`src/rtl/pipe_ctrl_pkg.sv`:
```
// Shared definitions for the pipeline controller: FSM state encodings,
// stall/flush bit positions and the divide timeout limit.
package pipe_ctrl_pkg;

    localparam int RADDR_WIDTH = 5;
    localparam int ADDR_WIDTH  = 32;

    // Bit positions within stall_o / flush_o
    localparam int IDX_PC      = 0;
    localparam int IDX_IF_ID   = 1;
    localparam int IDX_ID_EXE  = 2;
    localparam int IDX_EXE_MEM = 3;

    // Divide watchdog: give up after this many cycles without done
    localparam int DIV_TIMEOUT = 64;
    localparam int DIV_CNT_W   = $clog2(DIV_TIMEOUT);

    typedef enum logic [1:0] {
        ST_RUN      = 2'd0,
        ST_FLUSH    = 2'd1,
        ST_DIV_WAIT = 2'd2,
        ST_HALT     = 2'd3
    } state_t;

endpackage

```
`src/rtl/hazard_detect.sv`:
```
// Combinational load-use hazard check: the load in EXE writes a register
// that the instruction in ID is about to read. x0 never hazards.
module hazard_detect
    import pipe_ctrl_pkg::*;
(
    input  logic                   is_load,
    input  logic                   reg_we,
    input  logic [RADDR_WIDTH-1:0] waddr,
    input  logic                   re1,
    input  logic [RADDR_WIDTH-1:0] raddr1,
    input  logic                   re2,
    input  logic [RADDR_WIDTH-1:0] raddr2,
    output logic                   load_use
);

    logic src1_hit;
    logic src2_hit;

    // Compare each enabled source address against the load destination
    always_comb begin
        src1_hit = re1 && (raddr1 == waddr);
        src2_hit = re2 && (raddr2 == waddr);
        load_use = is_load && reg_we && (waddr != '0) && (src1_hit || src2_hit);
    end

endmodule

```
`src/rtl/pipe_ctrl.sv`:
```
// Pipeline hazard / control FSM: jump flush, multi-cycle divide stall with
// timeout, debug halt and load-use interlock.
// Optional feature: define PIPE_CTRL_STALL_CNT_EN to build the saturating
// stall-cycle counter behind stall_cnt_o; otherwise that output is tied to 0.
module pipe_ctrl
    import pipe_ctrl_pkg::*;
(
    input  logic                   clk_i,
    input  logic                   rst_i,
    input  logic                   id_reg1_re_i,
    input  logic                   id_reg2_re_i,
    input  logic [RADDR_WIDTH-1:0] id_reg1_raddr_i,
    input  logic [RADDR_WIDTH-1:0] id_reg2_raddr_i,
    input  logic                   exe_is_load_i,
    input  logic                   exe_reg_we_i,
    input  logic [RADDR_WIDTH-1:0] exe_reg_waddr_i,
    input  logic                   exe_div_start_i,
    input  logic                   exe_div_done_i,
    input  logic                   exe_jump_i,
    input  logic [ADDR_WIDTH-1:0]  exe_jump_addr_i,
    input  logic                   halt_req_i,
    output logic [3:0]             stall_o,
    output logic [3:0]             flush_o,
    output logic                   redirect_o,
    output logic [ADDR_WIDTH-1:0]  redirect_addr_o,
    output logic                   div_timeout_o,
    output logic                   halted_o,
    output logic [31:0]            stall_cnt_o
);

    localparam logic [DIV_CNT_W-1:0] DIV_LAST = DIV_CNT_W'(DIV_TIMEOUT - 1);

    state_t               state_q;
    state_t               state_d;
    logic [DIV_CNT_W-1:0] div_cnt_q;
    logic                 load_use;

    hazard_detect u_hazard_detect (
        .is_load  (exe_is_load_i),
        .reg_we   (exe_reg_we_i),
        .waddr    (exe_reg_waddr_i),
        .re1      (id_reg1_re_i),
        .raddr1   (id_reg1_raddr_i),
        .re2      (id_reg2_re_i),
        .raddr2   (id_reg2_raddr_i),
        .load_use (load_use)
    );

    // State register
    always_ff @(posedge clk_i) begin
        if (rst_i) state_q <= ST_RUN;
        else       state_q <= state_d;
    end

    // Divide watchdog: held at 0 outside DIV_WAIT, so entering DIV_WAIT starts from 0
    always_ff @(posedge clk_i) begin
        if (rst_i)                        div_cnt_q <= '0;
        else if (state_q == ST_DIV_WAIT)  div_cnt_q <= div_cnt_q + 1'b1;
        else                              div_cnt_q <= '0;
    end

    // Next state and combinational outputs; reset forces every output low
    always_comb begin
        state_d         = state_q;
        stall_o         = '0;
        flush_o         = '0;
        redirect_o      = 1'b0;
        redirect_addr_o = '0;
        div_timeout_o   = 1'b0;
        halted_o        = 1'b0;
        if (rst_i) begin
            state_d = ST_RUN;
        end else begin
            case (state_q)
                ST_RUN: begin
                    if (exe_jump_i) begin
                        redirect_o             = 1'b1;
                        redirect_addr_o        = exe_jump_addr_i;
                        flush_o[IDX_IF_ID]     = 1'b1;
                        flush_o[IDX_ID_EXE]    = 1'b1;
                        state_d                = ST_FLUSH;
                    end else if (exe_div_start_i) begin
                        // done on the start cycle is deliberately not looked at
                        stall_o                = '1;
                        flush_o[IDX_EXE_MEM]   = 1'b1;
                        state_d                = ST_DIV_WAIT;
                    end else if (halt_req_i) begin
                        state_d                = ST_HALT;
                    end else if (load_use) begin
                        stall_o[IDX_PC]        = 1'b1;
                        stall_o[IDX_IF_ID]     = 1'b1;
                        flush_o[IDX_ID_EXE]    = 1'b1;
                    end
                end
                ST_FLUSH: begin
                    // Second bubble for the wrong-path fetch; all events ignored
                    flush_o[IDX_IF_ID] = 1'b1;
                    state_d            = ST_RUN;
                end
                ST_DIV_WAIT: begin
                    if (exe_div_done_i) begin
                        state_d = ST_RUN;
                    end else if (div_cnt_q == DIV_LAST) begin
                        div_timeout_o = 1'b1;
                        state_d       = ST_RUN;
                    end else begin
                        stall_o              = '1;
                        flush_o[IDX_EXE_MEM] = 1'b1;
                    end
                end
                ST_HALT: begin
                    halted_o = 1'b1;
                    if (halt_req_i) begin
                        stall_o              = '1;
                        flush_o[IDX_EXE_MEM] = 1'b1;
                    end else begin
                        state_d = ST_RUN;
                    end
                end
                default: state_d = ST_RUN;
            endcase
        end
    end

`ifdef PIPE_CTRL_STALL_CNT_EN
    logic [31:0] stall_cnt_q;

    // Count cycles the PC is held, saturating at all-ones
    always_ff @(posedge clk_i) begin
        if (rst_i)                                     stall_cnt_q <= '0;
        else if (stall_o[IDX_PC] && (stall_cnt_q != '1)) stall_cnt_q <= stall_cnt_q + 32'd1;
    end

    assign stall_cnt_o = stall_cnt_q;
`else
    assign stall_cnt_o = '0;
`endif

endmodule

```
`config.mk`:
```
export PLATFORM = asap7
export DESIGN_NAME = pipe_ctrl
export DESIGN_NICKNAME = d
export VERILOG_FILES = /design/src/rtl/pipe_ctrl_pkg.sv /design/src/rtl/hazard_detect.sv /design/src/rtl/pipe_ctrl.sv
export SDC_FILE = /design/constraint.sdc
export NUM_CORES = 1
export LEC_CHECK = 0
export BUFFER_PORTS_ARGS = -buffer_cell BUFx4_ASAP7_75t_R
export CAP_MARGIN = 20
export CORE_MARGIN = 0.75
export CORE_UTILIZATION = 40
export CORNER = BC
export CTS_BUF_LIST = BUFx2_ASAP7_75t_R
export DETAILED_ROUTE_END_ITERATION = 10
export PLACE_DENSITY = 0.88
export REMOVE_ABC_BUFFERS = 1
export SLEW_MARGIN = 20
export SYNTH_ARGS = -nofsm -noshare
export SYNTH_HDL_FRONTEND = slang
export SYNTH_SLANG_ARGS = --single-unit
```
`constraint.sdc`:
```
# times in ps, capacitances in fF
create_clock -name clk_i -period 440 [get_ports clk_i]
set_clock_uncertainty 10 [all_clocks]
set_input_delay 22 -clock clk_i [delete_from_list [all_inputs] [get_ports clk_i]]
set_output_delay 22 -clock clk_i [all_outputs]
set_load 0.5 [all_outputs]
```
* After elaboration in Yosys (flattened, before gate mapping)
Cells that the tools add are included.
Cells by class: add/sub/neg operators 1, eq/ne operators 9, multiplexer cells 42, bitwise logic cells 1, reductions and logical operators 10
Operators with widths (count):
- $mux 32 | 3
- $mux 2 | 10
- $mux 4 | 5
- $mux 1 | 19
- $pmux 4 s3 | 1
- $eq 5x5->1 | 2
- $pmux 2 s4 | 1
- $add 6x1->6 const B | 1
- $eq 6x6->1 const B | 1
- $logic_and 1x1->1 | 5
- $reduce_bool 5->1 | 1
- $eq 2x2->1 const B | 2
- $ne 4x4->1 const B | 1
- $mux 3 | 1
- $ne 3x2->1 const B | 1
- $pmux 1 s3 | 1
- $reduce_and 3->1 | 1
- $eq 2x1->1 const B | 1
- $logic_not 2->1 | 1
- $ne 2x2->1 const B | 1
- $pmux 1 s2 | 1
- $reduce_or 2->1 | 1
- $logic_or 1x1->1 | 1
- $not 1->1 | 1
Storage, ports and cells: bits in registers 8, bits of input ports 57, output and inout port bits 75, logic and storage cells 65

* Depth between registers and ports, before layout
Gate-level depths: netlist of run 1.
depth in word-level cells 10, gate-level depth with buffers 6, depth with buffers taken out 5

* Modules after synthesis
Synthesis of run 1 repeated with hierarchy kept, for this count alone.
Second synthesis, totals: cells, all modules 143, area total of the unflattened synthesis 14.449 um2
Modules (own cells, without submodules):
- pipe_ctrl | instances 1, cells an instance 126, area an instance 12.043 um2, seq. area each 2.333 um2
- hazard_detect | instances 1, cells an instance 17, area an instance 2.406 um2, seq. area each 0.000 um2

* Worst setup path after synthesis of run 1
OpenSTA, ideal clock, no wires.
path kind reg-to-output, from register div_cnt_q[0], to output stall_o[1], data arrival time 167.3 ps, data required time 408.0 ps, setup slack 240.7 ps, cell stages (with the launch flop) 7, path buffers 1, path through DFFHQNx1 OR5x1 OR2x2 AOI21x1 AOI21x1 AO21x2 BUFx2
On the way: cells in the longest elaborated chain, start to end 5
RTL lines:
- from (decl) | RTL line pipe_ctrl.sv:35 | logic [DIV_CNT_W-1:0] div_cnt_q;
- from (signal assigned) | RTL line pipe_ctrl.sv:58 | else if (state_q == ST_DIV_WAIT) div_cnt_q <= div_cnt_q + 1'b1;
- $eq 6x6->1 | RTL line pipe_ctrl.sv:103 | end else if (div_cnt_q == DIV_LAST) begin
- $mux 4 | RTL line pipe_ctrl.sv:103
- $mux 4 | RTL line pipe_ctrl.sv:101 | if (exe_div_done_i) begin
- $pmux 4 s3 | RTL line pipe_ctrl.sv:74 | case (state_q)
- $mux 4 | RTL line pipe_ctrl.sv:71 | if (rst_i) begin
- to (decl) | RTL line pipe_ctrl.sv:22 | output logic [3:0] stall_o,
Every way passes these cells.

* Worst setup path after layout of run 1
from register state_q[0], to output flush_o[2]
On the way: cells in the longest elaborated chain, start to end 3
RTL lines:
- from (decl) | RTL line pipe_ctrl.sv:33 | state_t state_q;
- from (signal assigned) | RTL line pipe_ctrl.sv:52 | else state_q <= state_d;
- $logic_not 2->1 | RTL line pipe_ctrl.sv:74
- $mux 1 | RTL line pipe_ctrl.sv:74
- $mux 3 | RTL line pipe_ctrl.sv:71
- to (decl) | RTL line pipe_ctrl.sv:23 | output logic [3:0] flush_o,
Every way passes these cells.

==> results of run 1 <==
## area by class of cell
class / instances / area, um^2
Inverter: 9 / 0.3937
Fill cell: 208 / 11.28
Timing Repair Buffer: 99 / 10.07
Multi-Input combinational cell: 88 / 8.894
Tie cell: 33 / 1.443
Clock buffer: 3 / 0.2187
Tap cell: 44 / 1.283
Sequential cell: 8 / 2.333
## state kept, by name (all words and copies together), names as in the netlist
| register | flops |
|---|---|
| div_cnt_q | 6 |
| state_q | 2 |
## metrics by stage
stage,instance area (um^2),power (uW)
floorplan,13.06,58.03
global placement,24.35,95.91
detailed placement,24.35,96.22
CTS,24.64,113.8
global route,24.64,118.1
finish,24.64,113.4
## layout by cell type (no fill, tap or decap), types with 2 or more instances in the layout
cell | Yosys | routed
OR5x1 | 3 | 3
DFFHQNx1 | 8 | 8
AO21x1 | 2 | 2
OR3x1 | 3 | 3
OR2x2 | 3 | 3
OAI21x1 | 2 | 2
AND2x2 | 3 | 3
NOR2x1 | 2 | 2
XNOR2x2 | 9 | 9
AOI21x1 | 3 | 3
NAND2x1 | 5 | 5
OA21x2 | 2 | 2
AND3x1 | 43 | 43
AND4x1 | 2 | 2
TIELOx1 | 1 | 33
BUFx2 | 44 | 4
INVx1 | 9 | 9
BUFx4 | 0 | 98
## worst max path at each step
stage,startpoint,to,slack (ps)
floorplan,state_q[0],state_q[0],225
global placement,state_q[0],flush_o[2],195
detailed placement,state_q[0],flush_o[2],194
CTS,state_q[0],flush_o[2],162
global route,state_q[0],flush_o[2],151
finish,state_q[0],flush_o[2],161
## worst max-delay path, cell delays in order, from the launching register on
cell and delay, ps:
DFFHQNx1 49, NAND2x1 24, NOR2x1 70, AND2x2 38
AO21x1 16, BUFx4 18
## logic make-up (layout without fill, tap and decap cells)
kind of cell	Yosys count	in the layout	share of synthesized area
buf+inv	53	111	0.2422
flops	8	8	0.1569
simple gates	66	66	0.3990
compound gates	12	12	0.09118
other cells	1	33	0.002941
xor+xnor	10	10	0.1078
## where the power goes
part / internal [uW] / total [uW] / switching, uW / leakage, uW
registers: 29.2 / 31.0 / 1.77 / 0.00131
clock network: 9.10 / 17.7 / 8.60 / 0.000130
logic: 41.9 / 64.7 / 22.8 / 0.0148
## metal layers
layer | vias up | track usage | share of wire
M1 | 621 | - | -
M2 | 724 | 0.1501 | 0.28
M3 | 171 | 0.1595 | 0.40
M4 | 84 | 0.08979 | 0.18
M5 | 0 | 0.06355 | 0.14
M6 | 0 | 0 | 0
M7 | - | 0 | 0
## timing repair
action                                  4_1_cts  5_1_grt
endpoints found under the setup margin        0        0
hold buffers                                  1        0
endpoints found under the hold margin         1        0
==> metrics.md, run 1 <==
| Metric | Value |
|---|---|
| Run status | complete, no violations |
| Yosys top cell by area | AND3x1 |
| First DRT Iteration DRCs | 35 |
| H-tree depth | 1 |
| Register bit count reported by yosys | 8 |
| Critical Path Source Type | flop |
| Number of CTS-inserted buffers | 3 |
| Floorplan row count | 22 |
| DR vias/cell | approximately 5.6 |
| Synth area leaders | AND3x1 25%, BUFx2 22%, DFFHQNx1 16%, XNOR2x2 9.7%, NAND2x1 2.9% |
| Final worst setup slack | about 160 ps |
| Unrepaired setup endpoints after global routing | no |
| Final ANT Viol Nets | 0 |
| M3 routed WL | ~170 um |
| Placed cell count | 280 |
| Die area | about 58 um^2 |
| Hold path startpoint | exe_div_start_i |
| Root buffer cell | BUFx2 |
| Avg Synthesized Cell Area | slightly below 0.1 um^2 |
| Cells after Synth | 150 |
| Worst vdd ir | 1.238 mV |
| N_diodes | 0 |
| Hold EP | state_q[1] |
| Utilization after layout | 0.6859 |
| Yosys top cell area share | 0.2529 |
| Hold Slack | ~6.8 ps |
| Gpl congestion | around 0.54 |
| Critical path endpoint category | output port |
| Main synth FF type | DFFHQNx1 |
| M4 wire length | approximately 80 um |
| Vias post-DR | between 1500 and 2000 |
| Max Root-Sink Buffers | 2 |
| I/O Buffers | 98 |
| Dpl hpwl | about 380 um |
| WP data required | just over 400 ps |
| WL per Instance | between 1.5 and 2 um |
| CP max FO | 35 |
| Largest net degree at the start of global routing | 39 |
| Initial DRT Pass Iterations | 3 |
| Count leader, synth | BUFx2 |
| WL final | 436 um |
| Share of cells above drive strength 1 | 0.5083 |
| Worst Hold Depth | 3 |
| Post-route minimum period | about 280 ps |
| R2R cell count | 5 |
| Post-CTS Resized | 0 |
| CTS Sinks | 8 |
| Final Slew Violations | 0 |
| Worst Tran Pin Value | 159.9 ps |
| Clk slew on worst S/H paths | between 10 and 15 ps |
| Leak | approximately 0.016 uW |
| Vias in the first global route | about 1700 |
| Core Area | between 30 and 40 um^2 |
| Area growth from synthesis to final layout | 65.68% |
| Crit Reg-Reg Endpoint | state_q[0] |
| # Max-Cap Violations | 0 |
| First-pass GRT wire length | roughly 700 um |
| CTS tree | done |
| HP Class | in2reg |
| Worst-Skew Late Latency | approximately 27 ps |
| FF-to-FF Start | state_q[0] |
| I/O pin count | approximately 130 |
| Layout Cells excl Fill | between 200 and 300 |
| YS warnings | 1 |
| Total track usage | 0.09225 |
| Top cells by count, synth | 44 x BUFx2, 43 x AND3x1, 9 x INVx1, 9 x XNOR2x2, 8 x DFFHQNx1 |
| Asr flop ratio synth | 0 |
| Slew headroom | 0.5004 |
| DRC Markers | 0 |
| Fin crit share | 0.6336 |
| Final Hold Fails | 0 |
| Die Y | around 7.6 um |
| PwrDens | roughly 4600 mW/mm^2 |
| DRT M2 WL | 120 um |
| Finish-stage setup viols | 0 |
| Fin Setup TNS | 0 ps |
| Reg2Reg Setup Slack | ~220 ps |
| Post-Synthesis Cell Area | about 15 um^2 |
| Fmax | about 3.6 GHz |
| Post-CTS setup buffers | 0 |
| CP Data Arrival Time | around 250 ps |
| Die X | roughly 7.6 um |
| Grt ovf | 0 |
| Post-synthesis sequential area ratio | 0.1569 |
| Setup WS pre-CTS | 193.8 ps |
| Yosys cell types | 23 |
| Kind of critical path | reg2out |
| Final-stage net count | about 300 |
| Initial Util | 0.4140 |
(Power assumes the default switching activity.)
==> run 2, diff against run 1 <==
--- a/config.mk
+++ b/config.mk
@@ -5,14 +5,15 @@
 export SDC_FILE = /design/constraint.sdc
 export NUM_CORES = 1
 export LEC_CHECK = 0
+export ABC_AREA = 1
 export BUFFER_PORTS_ARGS = -buffer_cell BUFx4_ASAP7_75t_R
 export CAP_MARGIN = 20
 export CORE_MARGIN = 0.75
-export CORE_UTILIZATION = 40
+export CORE_UTILIZATION = 37
 export CORNER = BC
 export CTS_BUF_LIST = BUFx2_ASAP7_75t_R
 export DETAILED_ROUTE_END_ITERATION = 10
-export PLACE_DENSITY = 0.88
+export PLACE_DENSITY = 0.79
 export REMOVE_ABC_BUFFERS = 1
 export SLEW_MARGIN = 20
 export SYNTH_ARGS = -nofsm -noshare
==> constraint.sdc (replaced) <==
# times in ps, capacitances in fF
create_clock -name clk_i -period 235 [get_ports clk_i]
set_clock_uncertainty 10 [all_clocks]
set_input_delay 11.75 -clock clk_i [delete_from_list [all_inputs] [get_ports clk_i]]
set_output_delay 11.75 -clock clk_i [all_outputs]
set_load 0.5 [all_outputs]
==> run 2 against run 1 <==
Against the previous run:
- routed wire length shrank 1.8%
- final cell count grew 11%
- setup slack lost 150 ps
- total power grew 100%
- sequential power grew 87%
- cell area grew 17%
- critical path depth is the same
- critical path type unchanged
- highest routed layer unchanged
==> metrics.md, run 2 <==
| Metric | Value |
|---|---|
| Run status | complete, no violations |
| Yosys top cell by area | AND2x4 |
| Dpl hpwl | roughly 400 um |
| Vias in the first global route | 1765 |
| CP peak stage delay | ~51 ps |
| Yosys cell types | 30 |
| Initial DRT Pass Iterations | 3 |
| Initial Util | 0.3788 |
| Hold buffer count at CTS | 2 |
| Worst Hold Depth | 4 |
| Layout Cells excl Fill | 315 |
| Floorplan row count | 26 |
| Largest family of logic cells by synthesized area | simple AND/OR/NAND/NOR gates |
| Largest reg by FF count | div_cnt_q |
| Biggest registers after layout | div_cnt_q x6, state_q x2 |
| Max reg flops | 6 |
| Slew headroom | 0.7373 |
| Critical path endpoint category | output port |
| Grt ovf | 0 |
| Most common cell after layout, fill and taps aside | BUFx4 |
| Die X | 8.657 um |
| YS warnings | 1 |
| WP data required | ~210 ps |
| Number of CTS-inserted buffers | 3 |
| Synth area leaders | AND2x4 22%, BUFx2 14%, DFFHQNx1 12%, NAND2x1 4.6%, BUFx12f 4.2% |
| Final Slew Violations | 0 |
| Vias post-DR | around 1600 |
| Largest net degree at the start of global routing | 34 |
| CTS tree | done |
| M2 usage | 0.1080 |
| Avg Synthesized Cell Area | between 0.1 and 0.15 um^2 |
| Fmax | approximately 4.5 GHz |
| Most frequent cells in the layout | 98 x BUFx4, 33 x TIELOx1, 29 x AND2x4 |
| M4 Track Usage GR | 0.08828 |
| Worst-Skew Late Latency | between 20 and 30 ps |
| Cells after Synth | roughly 170 |
| Main synth FF type | DFFHQNx1 |
| Final Hold Fails | 0 |
| Placed cell count | a little over 300 |
| Gpl congestion | about 0.56 |
| Finish-stage setup viols | 0 |
| Worst Tran Pin Value | roughly 84 ps |
| Cell area after layout | 28.82 um^2 |
| HP Class | in2reg |
| Crit-path slowest cell | DFFHQNx1 |
| Final ANT Viol Nets | 0 |
| DP Area | between 20 and 30 um^2 |
| R2R cell count | 6 |
| Critical Path Source Type | flop |
| Utilization after layout | 0.5760 |
| I/O Buffers | a little under 100 |
| Register bit count reported by yosys | 8 |
| CTS Sinks | 8 |
| DRC Markers | 0 |
| Top cells by count, synth | 36 x BUFx2, 29 x AND2x4, 16 x INVx1 |
| Busiest layer in global routing | M3 |
| Leak | a little over 0.02 uW |
| Max Root-Sink Buffers | 2 |
| WL final | ~430 um |
| Fin Setup TNS | 0 ps |
| # Max-Cap Violations | 0 |
| Post-Synthesis Cell Area | ~19 um^2 |
| CP Data Arrival Time | 201 ps |
| DR vias/cell | 5.000 |
| Total track usage | 0.07231 |
| Fraction of the mapped netlist area in adder cells | 0 |
| Share of cells above drive strength 1 | 0.6312 |
| Worst vdd ir | about 1.4 mV |
| Xor/xnor share of the synthesized area | 0.05923 |
| Post-CTS setup buffers | 0 |
| Asr flop ratio synth | 0 |
| Root buffer cell | BUFx2 |
| Post-synthesis compound-gate area fraction | 0.09846 |
| N_diodes | 0 |
| Clk slew on worst S/H paths | approximately 11 ps |
| WL per Instance | ~1.4 um |
| Unrepaired setup endpoints after global routing | no |
| Fin crit share | 0.9483 |
| Total power | approximately 230 uW |
| First DRT Iteration DRCs | 10 |
| Yosys top cell area share | 0.2231 |
| Worst-path cell chain | NAND2x2, INVx2, AND3x4, AND2x2, BUFx4 |
| H-tree depth | 1 |
| Die area | between 70 and 80 um^2 |
| PwrDens | between 7000 and 8000 mW/mm^2 |
| Post-synthesis sequential area ratio | 0.1231 |
| Kind of critical path | reg2out |
| Die Y | slightly below 9 um |
| GR M3 Demand/Resource | 0.1263 |
| Final-stage net count | around 320 |
| Area growth from synthesis to final layout | 52.08% |
| Count leader, synth | BUFx2 |
| Post-CTS Resized | 0 |
| Fraction of the mapped netlist area in simple logic gates | 0.4754 |
| CP max FO | 33 |
| Core Area | between 50 and 60 um^2 |
| I/O pin count | between 100 and 150 |
| First-pass GRT wire length | 714 um |
| Post-route minimum period | approximately 220 ps |
==> run 2: changes by cell type after synthesis, sizes merged, moves of 3 or more <==
cell | previous run | this run
XNOR2 | 9 | 3
XOR2 | 1 | 4
AND3 | 43 | 9
OR5 | 3 | 0
AND2 | 3 | 36
NAND2 | 5 | 12
INV | 9 | 24
BUF | 44 | 39
NOR2 | 2 | 6
NAND3 | 0 | 3
==> run 2: final timing paths <==
| check | slack, ps | from | end |
|---|---|---|---|
| min | 6 | exe_jump_i | state_q[1] |
| max reg2reg | 88 | state_q[1] | state_q[1] |
| max | 12 | state_q[0] | redirect_addr_o[31] |
| min reg2reg | 39 | div_cnt_q[1] | div_cnt_q[1] |
==> run 2: stage by stage <==
stage / hold WS, ps / setup slack (ps)
floorplan: -1.907 / 77.31
global placement: 17.49 / 50.28
detailed placement: 17.94 / 48.99
CTS: 5.677 / 17.28
global route: 7.266 / 10.01
finish: 5.644 / 12.14
==> run 2: power breakdown <==
group          switching, uW  internal (uW)
registers               3.46           54.6
clock network           17.9           17.1
logic                   49.7           86.8
==> run 2: critical path: cells and delay by family, from the launching register on <==
kind                   cells  cell delay (ps)
flip-flops                 1               51
AND/OR/NAND/NOR            3               82
buffers and inverters      2               25
==> run 2: layer usage <==
| metal | up-vias | wire, um |
|---|---|---|
| M7 | - | 0 |
| M6 | 0 | 0 |
| M5 | 0 | 40 |
| M4 | 68 | 102 |
| M3 | 179 | 163 |
| M2 | 693 | 123 |
| M1 | 635 | - |
==> run 2: layout make-up <==
class,count,area [um^2]
Inverter,24,1.166
Sequential cell,8,2.333
Clock buffer,3,0.2187
Tie cell,33,1.443
Timing Repair Buffer,100,10.15
Multi-Input combinational cell,95,12.00
Fill cell,280,21.21
Tap cell,52,1.516
==> run 2: kinds of logic after synthesis <==
group / Yosys count
AO/OA/AOI/OAI: 15
XOR/XNOR: 7
buffers and inverters: 63
flip-flops: 8
other: 1
AND/OR/NAND/NOR: 73
==> run 3, diff against run 2 <==
--- a/config.mk
+++ b/config.mk
@@ -5,7 +5,6 @@
 export SDC_FILE = /design/constraint.sdc
 export NUM_CORES = 1
 export LEC_CHECK = 0
-export ABC_AREA = 1
 export BUFFER_PORTS_ARGS = -buffer_cell BUFx4_ASAP7_75t_R
 export CAP_MARGIN = 20
 export CORE_MARGIN = 0.75
@@ -13,7 +12,7 @@
 export CORNER = BC
 export CTS_BUF_LIST = BUFx2_ASAP7_75t_R
 export DETAILED_ROUTE_END_ITERATION = 10
-export PLACE_DENSITY = 0.79
+export PLACE_DENSITY = 0.82
 export REMOVE_ABC_BUFFERS = 1
 export SLEW_MARGIN = 20
 export SYNTH_ARGS = -nofsm -noshare
==> constraint.sdc (replaced) <==
# times in ps, capacitances in fF
create_clock -name clk_i -period 230 [get_ports clk_i]
set_clock_uncertainty 10 [all_clocks]
set_input_delay 11.5 -clock clk_i [delete_from_list [all_inputs] [get_ports clk_i]]
set_output_delay 11.5 -clock clk_i [all_outputs]
set_load 0.5 [all_outputs]
==> run 3 against run 2 <==
Against the previous run:
- first-iteration DRC count grew 20%
- non-clock buffer count grew 7
- total power shrank 3.4%
- routed wire length grew 3.3%
- final cell count shrank 6.7%
- global-route usage grew 1.7 points
- hold slack gained 2.1 ps
- register-to-register slack lost 26 ps
- combinational power shrank 7%
- utilization grew 7.2 points
- setup slack lost 2.3 ps
==> metrics.md, run 3 (same netlist as run 1, synthesis figures left out) <==
| Metric | Value |
|---|---|
| Die area | a little over 60 um^2 |
| Worst-Skew Late Latency | 28 ps |
| CP max FO | 4 |
| CTS Sinks | 8 |
| CP Data Arrival Time | 199 ps |
| Finish-stage setup viols | 0 |
| Most frequent cells in the layout | 98 x BUFx4, 43 x AND3x1, 33 x TIELOx1 |
| WP data required | between 200 and 250 ps |
| Vias post-DR | ~1600 |
| Fmax | around 4.5 GHz |
| Floorplan row count | 23 |
| Area of the multi-input gates | between 8 and 9 um^2 |
| Share of cells above drive strength 1 | 0.5282 |
| First-pass GRT wire length | roughly 700 um |
| Most common cell after layout, fill and taps aside | BUFx4 |
| Fillcell total | 219 |
| Max reg flops | 6 |
| Largest reg by FF count | div_cnt_q |
| Vias in the first global route | between 1500 and 2000 |
| Dpl hpwl | ~380 um |
| Worst Tran Pin Value | roughly 56 ps |
| Root buffer cell | BUFx2 |
| Total power | roughly 220 uW |
| Run status | complete, no violations |
| PwrDens | 8730 mW/mm^2 |
| Critical path endpoint category | output port |
| First DRT Iteration DRCs | 12 |
| Max Root-Sink Buffers | 2 |
| I/O Buffers | between 90 and 100 |
| Core Area | ~39 um^2 |
| Slew headroom | 0.8253 |
| Leak | 0.01723 uW |
| Register area | around 2.3 um^2 |
| Die Y | 7.839 um |
| HP Class | in2reg |
| I/O pin count | approximately 130 |
| CTS tree | done |
| M3 routed WL | roughly 170 um |
| Gpl congestion | roughly 0.55 |
| Grt ovf | 0 |
| Biggest registers after layout | div_cnt_q x6, state_q x2 |
| Final-stage net count | roughly 310 |
| Die X | roughly 7.8 um |
| # Max-Cap Violations | 0 |
| Post-route minimum period | around 220 ps |
| WL per Instance | between 1.5 and 2 um |
| Initial DRT Pass Iterations | 3 |
| Fin Setup TNS | 0 ps |
| H-tree depth | 1 |
| Final Slew Violations | 0 |
| Kind of critical path | reg2out |
| Worst vdd ir | a little under 2 mV |
| Initial Util | 0.3790 |
| Fin crit share | 0.9572 |
| Area growth from synthesis to final layout | 70.88% |
| Total track usage | 0.08903 |
| Number of CTS-inserted buffers | 3 |
| Hold Slack | around 7.7 ps |
| Final ANT Viol Nets | 0 |
| Final Hold Fails | 0 |
| WL final | ~440 um |
| Critical Path Source Type | flop |
| Largest net degree at the start of global routing | 39 |
| M4 wire length | 104 um |
| N_diodes | 0 |
| Unrepaired setup endpoints after global routing | no |
| Layout Cells excl Fill | between 200 and 300 |
| DRT M2 WL | about 120 um |
| DR vias/cell | approximately 5.6 |
| DRC Markers | 0 |
| Clk slew on worst S/H paths | ~12 ps |
| Placed cell count | 283 |
run 3: changes by cell type in the layout (fill, tap and decap cells not counted), sizes merged, moves of 4 or more:
cell and change:
AND2 -33, AND3 +34, BUF +7, INV -15, NAND2 -7, NOR2 -4, XNOR2 +6
run 3: metrics by stage:
step | utilization | cell area [um^2] | setup WS, ps
after floorplan | - | 13.06 | 14.53
after global placement | 0.6243 | 24.49 | 31.10
after detailed placement | 0.6243 | 24.49 | 28.41
after CTS | 0.6399 | 25.11 | 1.077
after global routing | 0.6477 | 25.41 | 3.131
final | 0.6477 | 25.41 | 9.851
run 3: per-layer routing:
metal / up-vias / GRT usage / share of wire
M5: 0 / 0.05539 / 0.10
M2: 751 / 0.1419 / 0.27
M7: - / 0 / 0
M3: 177 / 0.1398 / 0.39
M6: 0 / 0 / 0
M1: 637 / - / -
M4: 71 / 0.1128 / 0.24
run 3: path summary, 6_finish.rpt:
kind	from	end	slack [ps]	cells after the start
worst max-delay path	div_cnt_q[3]	stall_o[0]	10	6
worst min-delay path	exe_div_start_i	state_q[1]	8	4
worst max register to register	div_cnt_q[3]	state_q[0]	62	5
worst min register to register	div_cnt_q[4]	div_cnt_q[4]	36	2
run 3: where the power goes:
group	switching [uW]	internal (uW)	total [uW]
combinational	45.2	81.7	127
sequential	3.14	56.2	59.3
clock	18.2	17.5	35.7
total	66.5	155	222
run 3: layout make-up:
class                      count  share of cell area
tap                           46             0.05278
sequential                     8             0.09237
inverter                       9             0.01549
clock buffer                   3            0.008606
timing repair buffer         107              0.4240
multi-input combinational     88              0.3500
tie                           33             0.05680
run 3: what timing repair did:
action,4_1_cts,5_1_grt
hold endpoints to repair,1,0
hold buffers,3,0
setup endpoints to repair,2,29
resized for setup,0,2
setup buffers,2,3
pin swaps,0,1
run 3: critical path: stages (launching register included):
cell and delay, ps:
DFFHQNx1 40, OR5x1 37, OR2x2 21, AOI21x1 17
AOI21x1 14, AO21x2 21, BUFx4 18
